===== src/rtl/sort_pkg.sv =====
// sort_pkg: shared widths, requester-id sizing and controller state type for the sort block.
package sort_pkg;
    localparam int M = 4;
    localparam int N = 4;
    localparam int W = 6;
    localparam int NUM_REQ_DEF = 2;

    function automatic int id_width(input int n);
        return (n > 1) ? $clog2(n) : 1;
    endfunction

    localparam int ID_W = id_width(NUM_REQ_DEF);

    typedef enum logic [1:0] {IDLE, WAIT, DONE} ctrl_state_t;
endpackage


===== src/rtl/sort_rr_arb.sv =====
// sort_rr_arb: one-hot round-robin grant, search starting at ptr.
module sort_rr_arb #(
    parameter int NUM_REQ = 2,
    parameter int PW      = 1
) (
    input  logic [NUM_REQ-1:0] req,
    input  logic [PW-1:0]      ptr,
    output logic [NUM_REQ-1:0] gnt
);
    logic [2*NUM_REQ-1:0] dbl, gdbl;
    logic [NUM_REQ-1:0]   rot, first;

    // rotate so ptr sits at bit 0, keep the lowest set bit, rotate back
    assign dbl   = {req, req} >> ptr;
    assign rot   = dbl[NUM_REQ-1:0];
    assign first = rot & (~rot + NUM_REQ'(1));
    assign gdbl  = {first, first} << ptr;
    assign gnt   = gdbl[2*NUM_REQ-1:NUM_REQ];
endmodule


===== src/rtl/sort_ctrl.sv =====
// sort_ctrl: shares one fixed-latency sort core between NUM_REQ requesters,
// one job at a time, with a held result until the consumer accepts it.
module sort_ctrl
    import sort_pkg::*;
#(
    parameter int NUM_REQ  = NUM_REQ_DEF,
    parameter int SORT_LAT = 2
) (
    input  logic                                clk,
    input  logic                                rst,
    input  logic [NUM_REQ-1:0]                  req_valid,
    output logic [NUM_REQ-1:0]                  req_ready,
    input  logic [NUM_REQ-1:0][N-1:0][M-1:0]    req_data,
    output logic [N-1:0][M-1:0]                 core_chi,
    input  logic [N-1:0][W-1:0]                 core_y,
    output logic                                res_valid,
    input  logic                                res_ready,
    output logic [id_width(NUM_REQ)-1:0]        res_id,
    output logic [N-1:0][W-1:0]                 res_data,
    output logic                                busy
);
    localparam int IW = id_width(NUM_REQ);

    ctrl_state_t        state_q;
    logic [IW-1:0]      ptr_q;
    logic [3:0]         cnt_q;
    logic [NUM_REQ-1:0] gnt;
    logic [IW-1:0]      win;

    sort_rr_arb #(.NUM_REQ(NUM_REQ), .PW(IW)) u_arb (
        .req(req_valid),
        .ptr(ptr_q),
        .gnt(gnt)
    );

    always_comb begin
        win = '0;
        for (int i = 0; i < NUM_REQ; i++)
            if (gnt[i]) win = IW'(i);
    end

    // gating with rst keeps a reset cycle from ever showing a grant
    assign req_ready = (state_q == IDLE && !rst) ? gnt : '0;
    assign busy      = state_q != IDLE;

    always_ff @(posedge clk) begin
        if (rst) begin
            state_q   <= IDLE;
            ptr_q     <= '0;
            cnt_q     <= '0;
            core_chi  <= '0;
            res_data  <= '0;
            res_id    <= '0;
            res_valid <= 1'b0;
        end else begin
            case (state_q)
                IDLE: if (|gnt) begin
                    core_chi <= req_data[win];
                    res_id   <= win;
                    cnt_q    <= 4'(SORT_LAT - 1);
                    ptr_q    <= (win == IW'(NUM_REQ - 1)) ? '0 : win + IW'(1);
                    state_q  <= WAIT;
                end
                WAIT: if (cnt_q == '0) begin
                    res_data  <= core_y;
                    res_valid <= 1'b1;
                    state_q   <= DONE;
                end else begin
                    cnt_q <= cnt_q - 4'd1;
                end
                DONE: if (res_ready) begin
                    res_valid <= 1'b0;
                    state_q   <= IDLE;
                end
                default: state_q <= IDLE;
            endcase
        end
    end
endmodule


===== config.mk =====
export PLATFORM = asap7
export DESIGN_NAME = sort_ctrl
export DESIGN_NICKNAME = d
export VERILOG_FILES = /design/src/rtl/sort_pkg.sv /design/src/rtl/sort_rr_arb.sv /design/src/rtl/sort_ctrl.sv
export SDC_FILE = /design/constraint.sdc
export NUM_CORES = 1
export LEC_CHECK = 0
export BUFFER_PORTS_ARGS = -buffer_cell BUFx2_ASAP7_75t_R
export CAP_MARGIN = 20
export CORE_UTILIZATION = 32
export CORNER = TC
export DETAILED_ROUTE_END_ITERATION = 7
export GPL_ROUTABILITY_DRIVEN = 0
export SYNTH_ARGS = -nofsm -noshare
export SYNTH_HDL_FRONTEND = slang
export SYNTH_SLANG_ARGS = --single-unit
export TNS_END_PERCENT = 10

===== constraint.sdc =====
# times in ps, capacitances in fF
create_clock -name clk -period 230 [get_ports clk]
set_input_delay 23 -clock clk [delete_from_list [all_inputs] [get_ports clk]]
set_output_delay 23 -clock clk [all_outputs]
set_load 5 [all_outputs]

==> results of run 1 <==
==> registers in the layout (all words and copies together), names as in the netlist <==
signal and count:
core_chi 16, res_id 1, res_data 24, res_valid 1, state_q 2, cnt_q 4, ptr_q 1
==> repair_timing <==
item,CTS,global route
hold endpoints to repair,31,3
resized for setup,13,5
pin swaps,2,2
hold buffers,29,3
endpoints found under the setup margin,3,44
setup buffers,6,1
==> power by group through the flow <==
stage                     sequential (W)  clock (W)  combinational [W]
after CTS                       0.000324   0.000120           0.000359
after floorplan                 0.000336          0           0.000262
after global routing            0.000326   0.000127           0.000379
after global placement          0.000337          0           0.000335
final                           0.000324   0.000116           0.000363
after detailed placement        0.000337          0           0.000335
==> through the flow <==
step	TNS, ps	worst slack (ps)	std cells	hold WS, ps	instance area, um2
floorplan	0	4.96	251	35.8	32.7
global placement	0	11.7	428	53.1	42.3
detailed placement	0	8.99	428	54.3	42.3
CTS	-157	-25.9	471	2.74	45.9
global route	-226	-33.4	474	0.135	46.3
finish	-109	-24.6	474	3.97	46.3
==> worst max-delay path: cells and delay by family, from the launching register on <==
family	cells	cell delay [ps]
compound gates	1	26
buf+inv	2	40
flops	1	63
simple gates	2	43
==> cells in the final DEF (no fill, tap or decap), types with 2 or more instances in the layout <==
cell / count
INVx2: 2
BUFx3: 18
OA211x2: 25
AND3x1: 21
AND2x2: 18
BUFx6f: 5
OA21x2: 3
NOR2x1: 2
OR3x1: 3
OR4x1: 3
AO21x1: 26
INVx1: 48
AND4x2: 2
DFFHQNx1: 49
BUFx2: 140
AOI211x1: 2
NAND2x2: 2
BUFx4f: 3
AOI21x1: 3
AND2x4: 2
AO221x2: 16
==> metal layers <==
layer	track usage, %	wire [um]
M2	15.3	335
M3	11.4	333
M7	0	0
M5	2.04	30
M6	0	0
M4	3.05	84
==> area by class of cell <==
cell class	instances	area, um2	share of cell area (%)
clock buffer	7	0.554	1.20
clock inverter	1	0.0729	0.157
tap	74	2.16	4.66
multi-input combinational	132	14.4	31.0
inverter	51	2.32	5.00
sequential	49	14.3	30.8
timing repair buffer	160	12.6	27.1
==> cell families (layout without fill, tap and decap cells) <==
family / after synthesis / after routing / share of synthesized area [%]
compound gates: 76 / 76 / 27.2
simple gates: 56 / 56 / 16.3
flops: 49 / 49 / 43.7
buf+inv: 70 / 219 / 12.8
==> worst max path at each step <==
stage,from,to,slack [ps]
after global placement,state_q[1],cnt_q[2],12
after detailed placement,state_q[1],cnt_q[2],9
after global routing,state_q[0],req_ready[0],-33
after CTS,state_q[0],req_ready[0],-26
final,state_q[0],req_ready[0],-25
after floorplan,state_q[1],core_chi[10],5
==> impl_metrics.csv, run 1 <==
group,metric,value,unit
sta,timing_hold_violations_final,0,
cts,cts_max_level,2,
global_routing,grt_max_degree,25,
synthesis,seq_area_frac_synth,43.7,%
hold_path,hold_depth,3,
synthesis,syn_area,32.7,um2
drt,dr.pass1.iters,4,
power_and_ir_drop,power,0.000803,W
synthesis,synth_top_cell_area_share,43.7,%
sta,post-route-period-util,111,%
floorplanning,core_area,100,um2
sta,finalWorstSetupSlack,-24.6,ps
setup_path,cp_slowest_cell,"DFFHQNx1",
finish,fin_util,46.2,%
synthesis,postSynthRegisterBits,49,
sta,skew,7.54,ps
sta,setup_violations,13,
floorplanning,die_area,147,um2
status,outcome,"finished, violations left",
sta,max_slew.worst_pin.slew,47.1,ps
synthesis,syn_inst,251,
power_and_ir_drop,internal_power,0.000524,W
drt,wl,784,um
setup_path,worstReg2RegStart,"state_q[0]",
global_routing,grt_pass1_wl,1260,um
finish,drive_above_1_share,60.0,%
power_and_ir_drop,combinationalPowerShare,45.2,%
setup_path,start_kind,"register",
global_routing,overflow,0,
finish,area.growth.synth_to_final,41.6,%
sta,rsz0062_at_grt,"true",
cts,cts_max_path_buffers,2,
power_and_ir_drop,ir_drop,4720,uV
synthesis,yosys_most_used_dff,"DFFHQNx1",
synthesis,synth.distinct_cells,24,
sta,timing.fmax,3.93,GHz
drt,routedWlPerCell,1.65,um
synthesis,yosysMostFrequentCell,"INVx1",
setup_path,slowest_delay,63,ps
finish,antenna-diode-count,0,
setup_path,crit_path_cell_trace,"BUFx3 > AND3x1 > OA21x2 > AND2x4 > BUFx6f",
finish,fin_nets,460,
synthesis,ys.warnings.count,1,
synthesis,yosysTopAreaCell,"DFFHQNx1",
setup_path,ff2ff_setup_slack,-7,ps
placed_design,place_hpwl,559,um
power_and_ir_drop,leakagePower,41.9,nW
finish,fillerInstances,525,
sta,min_period,255,ps
setup_path,crit_required,207,ps
setup_path,critPathMaxFanout,3,
cts,cts-root-buf,"BUFx2",
floorplanning,fp-row-count,37,
placed_design,port_buffers,105,
synthesis,synth.avg_cell_area,0.130,um2
setup_path,worst_r2r_endpoint,"core_chi[7]",
synthesis,async_flop_share,0,%
floorplanning,die_w,12.1,um
floorplanning,die_h,12.1,um
synthesis,synthTopCellsByArea,"DFFHQNx1 (44%), OA211x2 (8.9%), AO221x2 (7.8%)",
hold_path,hold_end,"core_chi[10]",
run,maxCapViolCount,0,
power_and_ir_drop,seq_power_share,40.3,%
drt,drtAntennaViolNets,0,
global_routing,grt_pass1_vias,2810,
floorplanning,initial_core_util,32.6,%
power_and_ir_drop,p_per_area,17300,nW/um2
hold_path,hold_class,"in -> reg",
power_and_ir_drop,clock_power_share,14.4,%
cts,clk_pin_slew_worst_paths,45,ps
drt,drc_errors,0,
cts,cts_buffers,5,
setup_path,crit_path_end_kind,"output port",
cts,cts_sinks,49,
setup_path,worstPathArrival,232,ps
status,violations,"negative setup slack",
drt,vias_per_cell,6.01,
drt,drtIter0Drc,97,
sta,maxSlewHeadroom,85.3,%
sta,drv_slew,0,
drt,vias,2851,
cts,cts_tree,"done",
floorplanning,io_pins,106,
synthesis,syn_nets,312,
cts,clk_latency,58,ps
hold_path,min_from,"req_data[10]",
power_and_ir_drop,switching_share,34.8,%
synthesis,synth_common_cells,"INVx1 (50), DFFHQNx1 (49), AO21x1 (26), OA211x2 (25), AND3x1 (21)",
power_and_ir_drop,p_switching,0.000280,W
setup_path,critPathKind,"reg -> out",
setup_path,ff2ff_path_depth,6,
global_routing,grtUsageTotal,6.45,%
(Power assumes the default switching activity.)
==> inputs of run 2 (changes only) <==
--- a/config.mk
+++ b/config.mk
@@ -7,10 +7,11 @@
 export LEC_CHECK = 0
 export BUFFER_PORTS_ARGS = -buffer_cell BUFx2_ASAP7_75t_R
 export CAP_MARGIN = 20
-export CORE_UTILIZATION = 32
+export CORE_UTILIZATION = 45
 export CORNER = TC
 export DETAILED_ROUTE_END_ITERATION = 7
 export GPL_ROUTABILITY_DRIVEN = 0
+export PLACE_DENSITY = 0.78
 export SYNTH_ARGS = -nofsm -noshare
 export SYNTH_HDL_FRONTEND = slang
 export SYNTH_SLANG_ARGS = --single-unit
==> run 2 against run 1 <==
Against the previous run: non-clock buffer count decreased by 5; clock skew decreased by 2.2 ps; largest cell class unchanged; combinational power about the same; worst setup slack worse by 0.73 ps; count of clock-buffer cells in the layout did not move; critical path depth stayed put; the flow still finishes with violations (negative setup slack); maximum frequency decreased by 0.28%; flip-flop and latch count is the same; die area shrank 24%; first-iteration DRC count grew 31%; global-route usage grew 2.4 points; register-to-register slack hardly changed.
==> impl_metrics.csv, run 2 (synthesis results as in run 1) <==
group,metric,value,unit
sta,drv_slew,0,
drt,dr.pass1.iters,4,
cts,clk_latency,57,ps
setup_path,critPathLaunch,"state_q[0]",
cts,cts_tree,"done",
finish,reg_top3,"res_data (24), core_chi (16), cnt_q (4)",
global_routing,grtUsageTotal,8.90,%
drt,drtAntennaViolNets,0,
drt,wl,802,um
power_and_ir_drop,leakagePower,41.1,nW
finish,top_register,"res_data",
global_routing,grt_pass1_wl,1290,um
setup_path,crit_path_end_kind,"output port",
sta,holdWs,4.97,ps
run,maxCapViolCount,0,
placed_design,port_buffers,105,
cts,cts_buffers,5,
sta,rsz0062_at_grt,"true",
finish,fin_nets,456,
placed_design,place_hpwl,561,um
sta,max_slew.worst_pin.slew,95.1,ps
sta,finalSetupTns,-214,ps
setup_path,crit_path_cell_trace,"BUFx3 > AND3x1 > OA21x2 > AND2x4 > BUFx6f",
floorplanning,initial_core_util,46.1,%
global_routing,grt_max_degree,36,
placed_design,dp_worst_setup_slack,4.00,ps
floorplanning,die_h,10.5,um
power_and_ir_drop,ir_drop,4950,uV
cts,cts-root-buf,"BUFx2",
sta,timing_hold_violations_final,0,
setup_path,worstReg2RegStart,"state_q[1]",
setup_path,cp-endpoint,"req_ready[0]",
setup_path,slowest_delay,63,ps
sta,finalWorstSetupSlack,-25.4,ps
sta,maxSlewHeadroom,70.3,%
hold_path,hold_class,"in -> reg",
status,violations,"negative setup slack",
status,outcome,"finished, violations left",
sta,min_period,255,ps
setup_path,cp.buffers_inverters,2,
drt,drtIter0Drc,127,
power_and_ir_drop,p_per_area,17600,nW/um2
sta,skew,5.30,ps
floorplanning,fp-row-count,31,
sta,setup_violations,42,
finish,largest_reg_flops,24,
floorplanning,die_w,10.5,um
setup_path,cp_slowest_cell,"DFFHQNx1",
setup_path,crit_required,207,ps
setup_path,critPathMaxFanout,2,
drt,routedWlPerCell,1.75,um
sta,post-route-period-util,111,%
global_routing,overflow,0,
finish,antenna-diode-count,0,
setup_path,crit_cells,5,
sta,timing.fmax,3.92,GHz
finish,drive_above_1_share,59.6,%
drt,drt-m2-wl,275,um
setup_path,cpLargestDelayFamily,"flip-flops",
drt,drc_errors,0,
finish,final_cell_mix,"BUFx2 (136), DFFHQNx1 (49), INVx1 (48)",
setup_path,worstPathArrival,232,ps
cts,cts_max_level,2,
setup_path,worst_r2r_endpoint,"res_data[7]",
finish,fin_util,64.1,%
drt,vias,2943,
drt,routed-wl-m3,364,um
cts,cts_max_path_buffers,2,
drt,dr_wl_m4,90,um
global_routing,grt_pass1_vias,2902,
floorplanning,io_pins,106,
setup_path,ff2ff_path_depth,4,
floorplanning,core_area,71.0,um2
hold_path,hold_depth,3,
setup_path,critPathKind,"reg -> out",
cts,clk_pin_slew_worst_paths,44,ps
finish,mostFrequentLayoutCell,"BUFx2",
setup_path,ff2ff_setup_slack,-7,ps
floorplanning,die_area,111,um2
cts,cts_sinks,49,
finish,area.growth.synth_to_final,39.0,%
setup_path,start_kind,"register",
drt,vias_per_cell,6.43,
## run 2: changes by cell type in the layout (fill, tap and decap cells not counted)
cell,previous run,this run
AND3x1,21,20
NAND2x2,2,1
INVx4,0,1
NAND2x1,1,2
BUFx2,140,136
BUFx12f,1,0
AND3x2,0,1
## run 2: what timing repair did
item	CTS	global route
setup endpoints to repair	10	45
hold buffers	28	0
gates cloned	0	1
pin swaps	4	17
resized for setup	8	11
hold endpoints to repair	31	0
setup buffers	8	4
## run 2: how the worst min path moves through the flow
stage / start / to / slack, ps
CTS: req_data[1] / core_chi[1] / 4
global route: req_data[7] / core_chi[7] / 1
floorplan: res_ready / state_q[1] / 36
detailed placement: rst / cnt_q[2] / 54
global placement: rst / cnt_q[2] / 52
finish: req_data[1] / core_chi[1] / 5
## run 2: layout make-up
type                            count  area, um2
Multi-Input combinational cell    132       14.3
Timing Repair Buffer              155       12.0
Sequential cell                    49       14.3
Tap cell                           62       1.81
Clock inverter                      1     0.0729
Fill cell                         364       25.5
Clock buffer                        7      0.554
Timing Repair inverter              1     0.0875
Inverter                           51       2.32
## run 2: per-layer routing
metal | track usage [%] | share of wire (%)
M3 | 17.5 | 45
M7 | 0 | 0
M4 | 2.72 | 11
M6 | 0 | 0
M5 | 4.74 | 8.9
M2 | 18.5 | 34
## run 2: power breakdown
part	internal (W)	leakage (nW)	switching, W	total, W
sequential	0.000311	11.0	0.0000129	0.000324
combinational	0.000171	29.5	0.000189	0.000361
clock	0.0000362	0.622	0.0000795	0.000116
total	0.000519	41.1	0.000282	0.000800
## run 2: stage by stage
step	instance area, um2	power [W]	cells
6_report	45.5	0.000800	458
5_1_grt	45.5	0.000825	458
4_1_cts	45.0	0.000794	455
3_5_place_dp	41.4	0.000666	411
3_3_place_gp	41.4	0.000663	411
2_1_floorplan	32.7	0.000598	251
## run 2: worst min-delay path: cells and delay by family
kind | cells | cell delay (ps)
AO/OA/AOI/OAI | 1 | 28
buffers and inverters | 1 | 15
AND/OR/NAND/NOR | 1 | 18
==> inputs of run 3 (changes only) <==
--- a/config.mk
+++ b/config.mk
@@ -5,13 +5,13 @@
 export SDC_FILE = /design/constraint.sdc
 export NUM_CORES = 1
 export LEC_CHECK = 0
-export BUFFER_PORTS_ARGS = -buffer_cell BUFx2_ASAP7_75t_R
 export CAP_MARGIN = 20
-export CORE_UTILIZATION = 45
+export CORE_UTILIZATION = 56
 export CORNER = TC
 export DETAILED_ROUTE_END_ITERATION = 7
+export DONT_BUFFER_PORTS = 1
 export GPL_ROUTABILITY_DRIVEN = 0
-export PLACE_DENSITY = 0.78
+export PLACE_DENSITY = 0.77
 export SYNTH_ARGS = -nofsm -noshare
 export SYNTH_HDL_FRONTEND = slang
 export SYNTH_SLANG_ARGS = --single-unit
==> run 3 against run 2 <==
Against the previous run: the run still ends with negative setup slack unresolved; first-iteration DRC count down 5.5%; via count decreased by 5.7%; register-to-register slack lost 7 ps; sequential share of layout area up 2.0 points; final area fell by 5.9%; cell count shrank 9.8%; power is 2.1% lower; highest routed layer unchanged; routed wire length shrank 3.2%; largest cell class unchanged; global-route usage up 1.4 points; non-clock buffer count is 38 lower.
==> impl_metrics.csv, run 3 (synthesis results as in run 1) <==
group,metric,value,unit
drt,drtIter0Drc,120,
run,maxCapViolCount,0,
power_and_ir_drop,p_per_area,18300,nW/um2
finish,reg_top3,"res_data (24), core_chi (16), cnt_q (4)",
power_and_ir_drop,switching_share,35.1,%
drt,wl,776,um
sta,drv_slew,0,
finish,fin_cells,413,
sta,timing_hold_violations_final,0,
global_routing,overflow,0,
placed_design,port_buffers,0,
power_and_ir_drop,clock_power_share,15.9,%
sta,min_period,244,ps
sta,rsz0062_at_grt,"true",
drt,dr.pass1.iters,4,
sta,finalWorstSetupSlack,-14.3,ps
cts,cts_tree,"done",
finish,top_register,"res_data",
floorplanning,io_pins,106,
power_and_ir_drop,leakagePower,37.8,nW
drt,top_layer_used,"M5",
hold_path,hold_depth,3,
cts,cts-root-buf,"BUFx2",
finish,largest_reg_flops,24,
cts,cts_max_level,2,
sta,timing.fmax,4.09,GHz
setup_path,critPathMaxFanout,3,
finish,fin_nets,417,
setup_path,crit_path_cell_trace,"BUFx3 > AND3x1 > OA21x2 > AND2x4",
setup_path,ff2ff_path_depth,6,
finish,area.growth.synth_to_final,30.8,%
setup_path,cp.buffers_inverters,1,
drt,vias,2775,
drt,dr_wl_m4,99,um
drt,drt-m2-wl,234,um
setup_path,crit_required,207,ps
placed_design,place_hpwl,495,um
drt,routed-wl-m3,362,um
power_and_ir_drop,seq_power_share,41.4,%
setup_path,worstReg2RegStart,"state_q[1]",
drt,routedWlPerCell,1.88,um
setup_path,ff2ff_setup_slack,-14,ps
global_routing,grt_max_degree,27,
placed_design,dpl_cell_area,34.5,um2
hold_path,hold_class,"in -> reg",
floorplanning,die_h,9.64,um
cts,cts_sinks,49,
floorplanning,die_area,92.9,um2
floorplanning,die_w,9.64,um
floorplanning,initial_core_util,56.8,%
setup_path,slowest_delay,67,ps
status,violations,"negative setup slack",
drt,vias_per_cell,6.72,
power_and_ir_drop,combinationalPowerShare,42.7,%
setup_path,cp_slowest_cell,"DFFHQNx2",
power_and_ir_drop,p_switching,0.000275,W
setup_path,cpLargestDelayFamily,"flip-flops",
power_and_ir_drop,ir_drop,3970,uV
sta,finalSetupTns,-301,ps
status,outcome,"finished, violations left",
cts,clk_latency,57,ps
global_routing,grt_pass1_vias,2717,
cts,cts_max_path_buffers,2,
power_and_ir_drop,internal_power,0.000509,W
drt,drtAntennaViolNets,0,
finish,drive_above_1_share,55.2,%
finish,final_cell_mix,"BUFx2 (92), INVx1 (49), DFFHQNx1 (48)",
finish,antenna-diode-count,0,
global_routing,grt_pass1_wl,1190,um
sta,maxSlewHeadroom,62.2,%
sta,max_slew.worst_pin.slew,121,ps
floorplanning,fp-row-count,28,
finish,fin_util,74.3,%
hold_path,hold_end,"core_chi[0]",
sta,skew,6.26,ps
global_routing,grtUsageTotal,10.3,%
cts,clk_pin_slew_worst_paths,44,ps
cts,cts_buffers,5,
setup_path,critPathKind,"reg -> out",
floorplanning,core_area,57.6,um2
setup_path,crit_path_end_kind,"output port",
setup_path,start_kind,"register",
sta,post-route-period-util,106,%
hold_path,min_from,"req_data[0]",
setup_path,worst_r2r_endpoint,"res_data[2]",
finish,mostFrequentLayoutCell,"BUFx2",
placed_design,placed_cells,309,
drt,drc_errors,0,
sta,setup_violations,46,
finish,final_cell_area,42.8,um2
setup_path,worstPathArrival,221,ps
run 3: changes by cell type in the layout (fill, tap and decap cells not counted), moves of 2 or more:
cell,before,now
BUFx2,136,92
BUFx3,18,22
BUFx4f,3,1
BUFx6f,5,7
run 3: power by group through the flow:
stage / registers, W / clock network (W) / logic, W
final: 0.000325 / 0.000125 / 0.000334
after global routing: 0.000326 / 0.000132 / 0.000346
after CTS: 0.000324 / 0.000126 / 0.000331
after detailed placement: 0.000339 / 0 / 0.000286
after global placement: 0.000338 / 0 / 0.000283
after floorplan: 0.000336 / 0 / 0.000262
run 3: final cells by class:
class | count | area [um2]
Timing Repair Buffer | 117 | 9.40
Clock inverter | 2 | 0.146
Multi-Input combinational cell | 132 | 14.4
Sequential cell | 49 | 14.3
Clock buffer | 6 | 0.569
Fill cell | 260 | 14.8
Inverter | 51 | 2.29
Tap cell | 56 | 1.63
run 3: worst max-delay path by stage:
stage	start	end	cells past startpoint
after global routing	state_q[1]	req_ready[0]	4
final	state_q[1]	req_ready[0]	4
after detailed placement	state_q[1]	core_chi[15]	4
after global placement	state_q[1]	core_chi[3]	4
after floorplan	state_q[1]	core_chi[10]	6
after CTS	state_q[1]	req_ready[0]	4
run 3: routing by layer:
layer	track usage, %	up-vias
M7	0	-
M6	0	0
M5	5.44	0
M4	4.40	73
M3	21.0	257
M2	19.4	1378
M1	-	1067
run 3: worst reg2reg max path: cells and delay by family (launching register included):
family / cells / stage delay, ps
buf+inv: 3 / 67
simple gates: 1 / 44
flops: 1 / 67
compound gates: 2 / 52
run 3: repair_timing:
action,CTS,global route
hold endpoints to repair,48,1
setup buffers,9,0
pin swaps,3,16
endpoints found under the setup margin,21,49
hold buffers,86,1
gates resized for setup,11,3
run 3: through the flow:
stage                     hold WS [ps]  total power, W  worst slack (ps)
after floorplan                   35.8        0.000598              4.96
after global placement            19.1        0.000622              1.46
after detailed placement          19.1        0.000624             -2.55
after CTS                         1.62        0.000781             -13.7
after global routing             0.278        0.000804             -22.0
final                             5.36        0.000784             -14.3
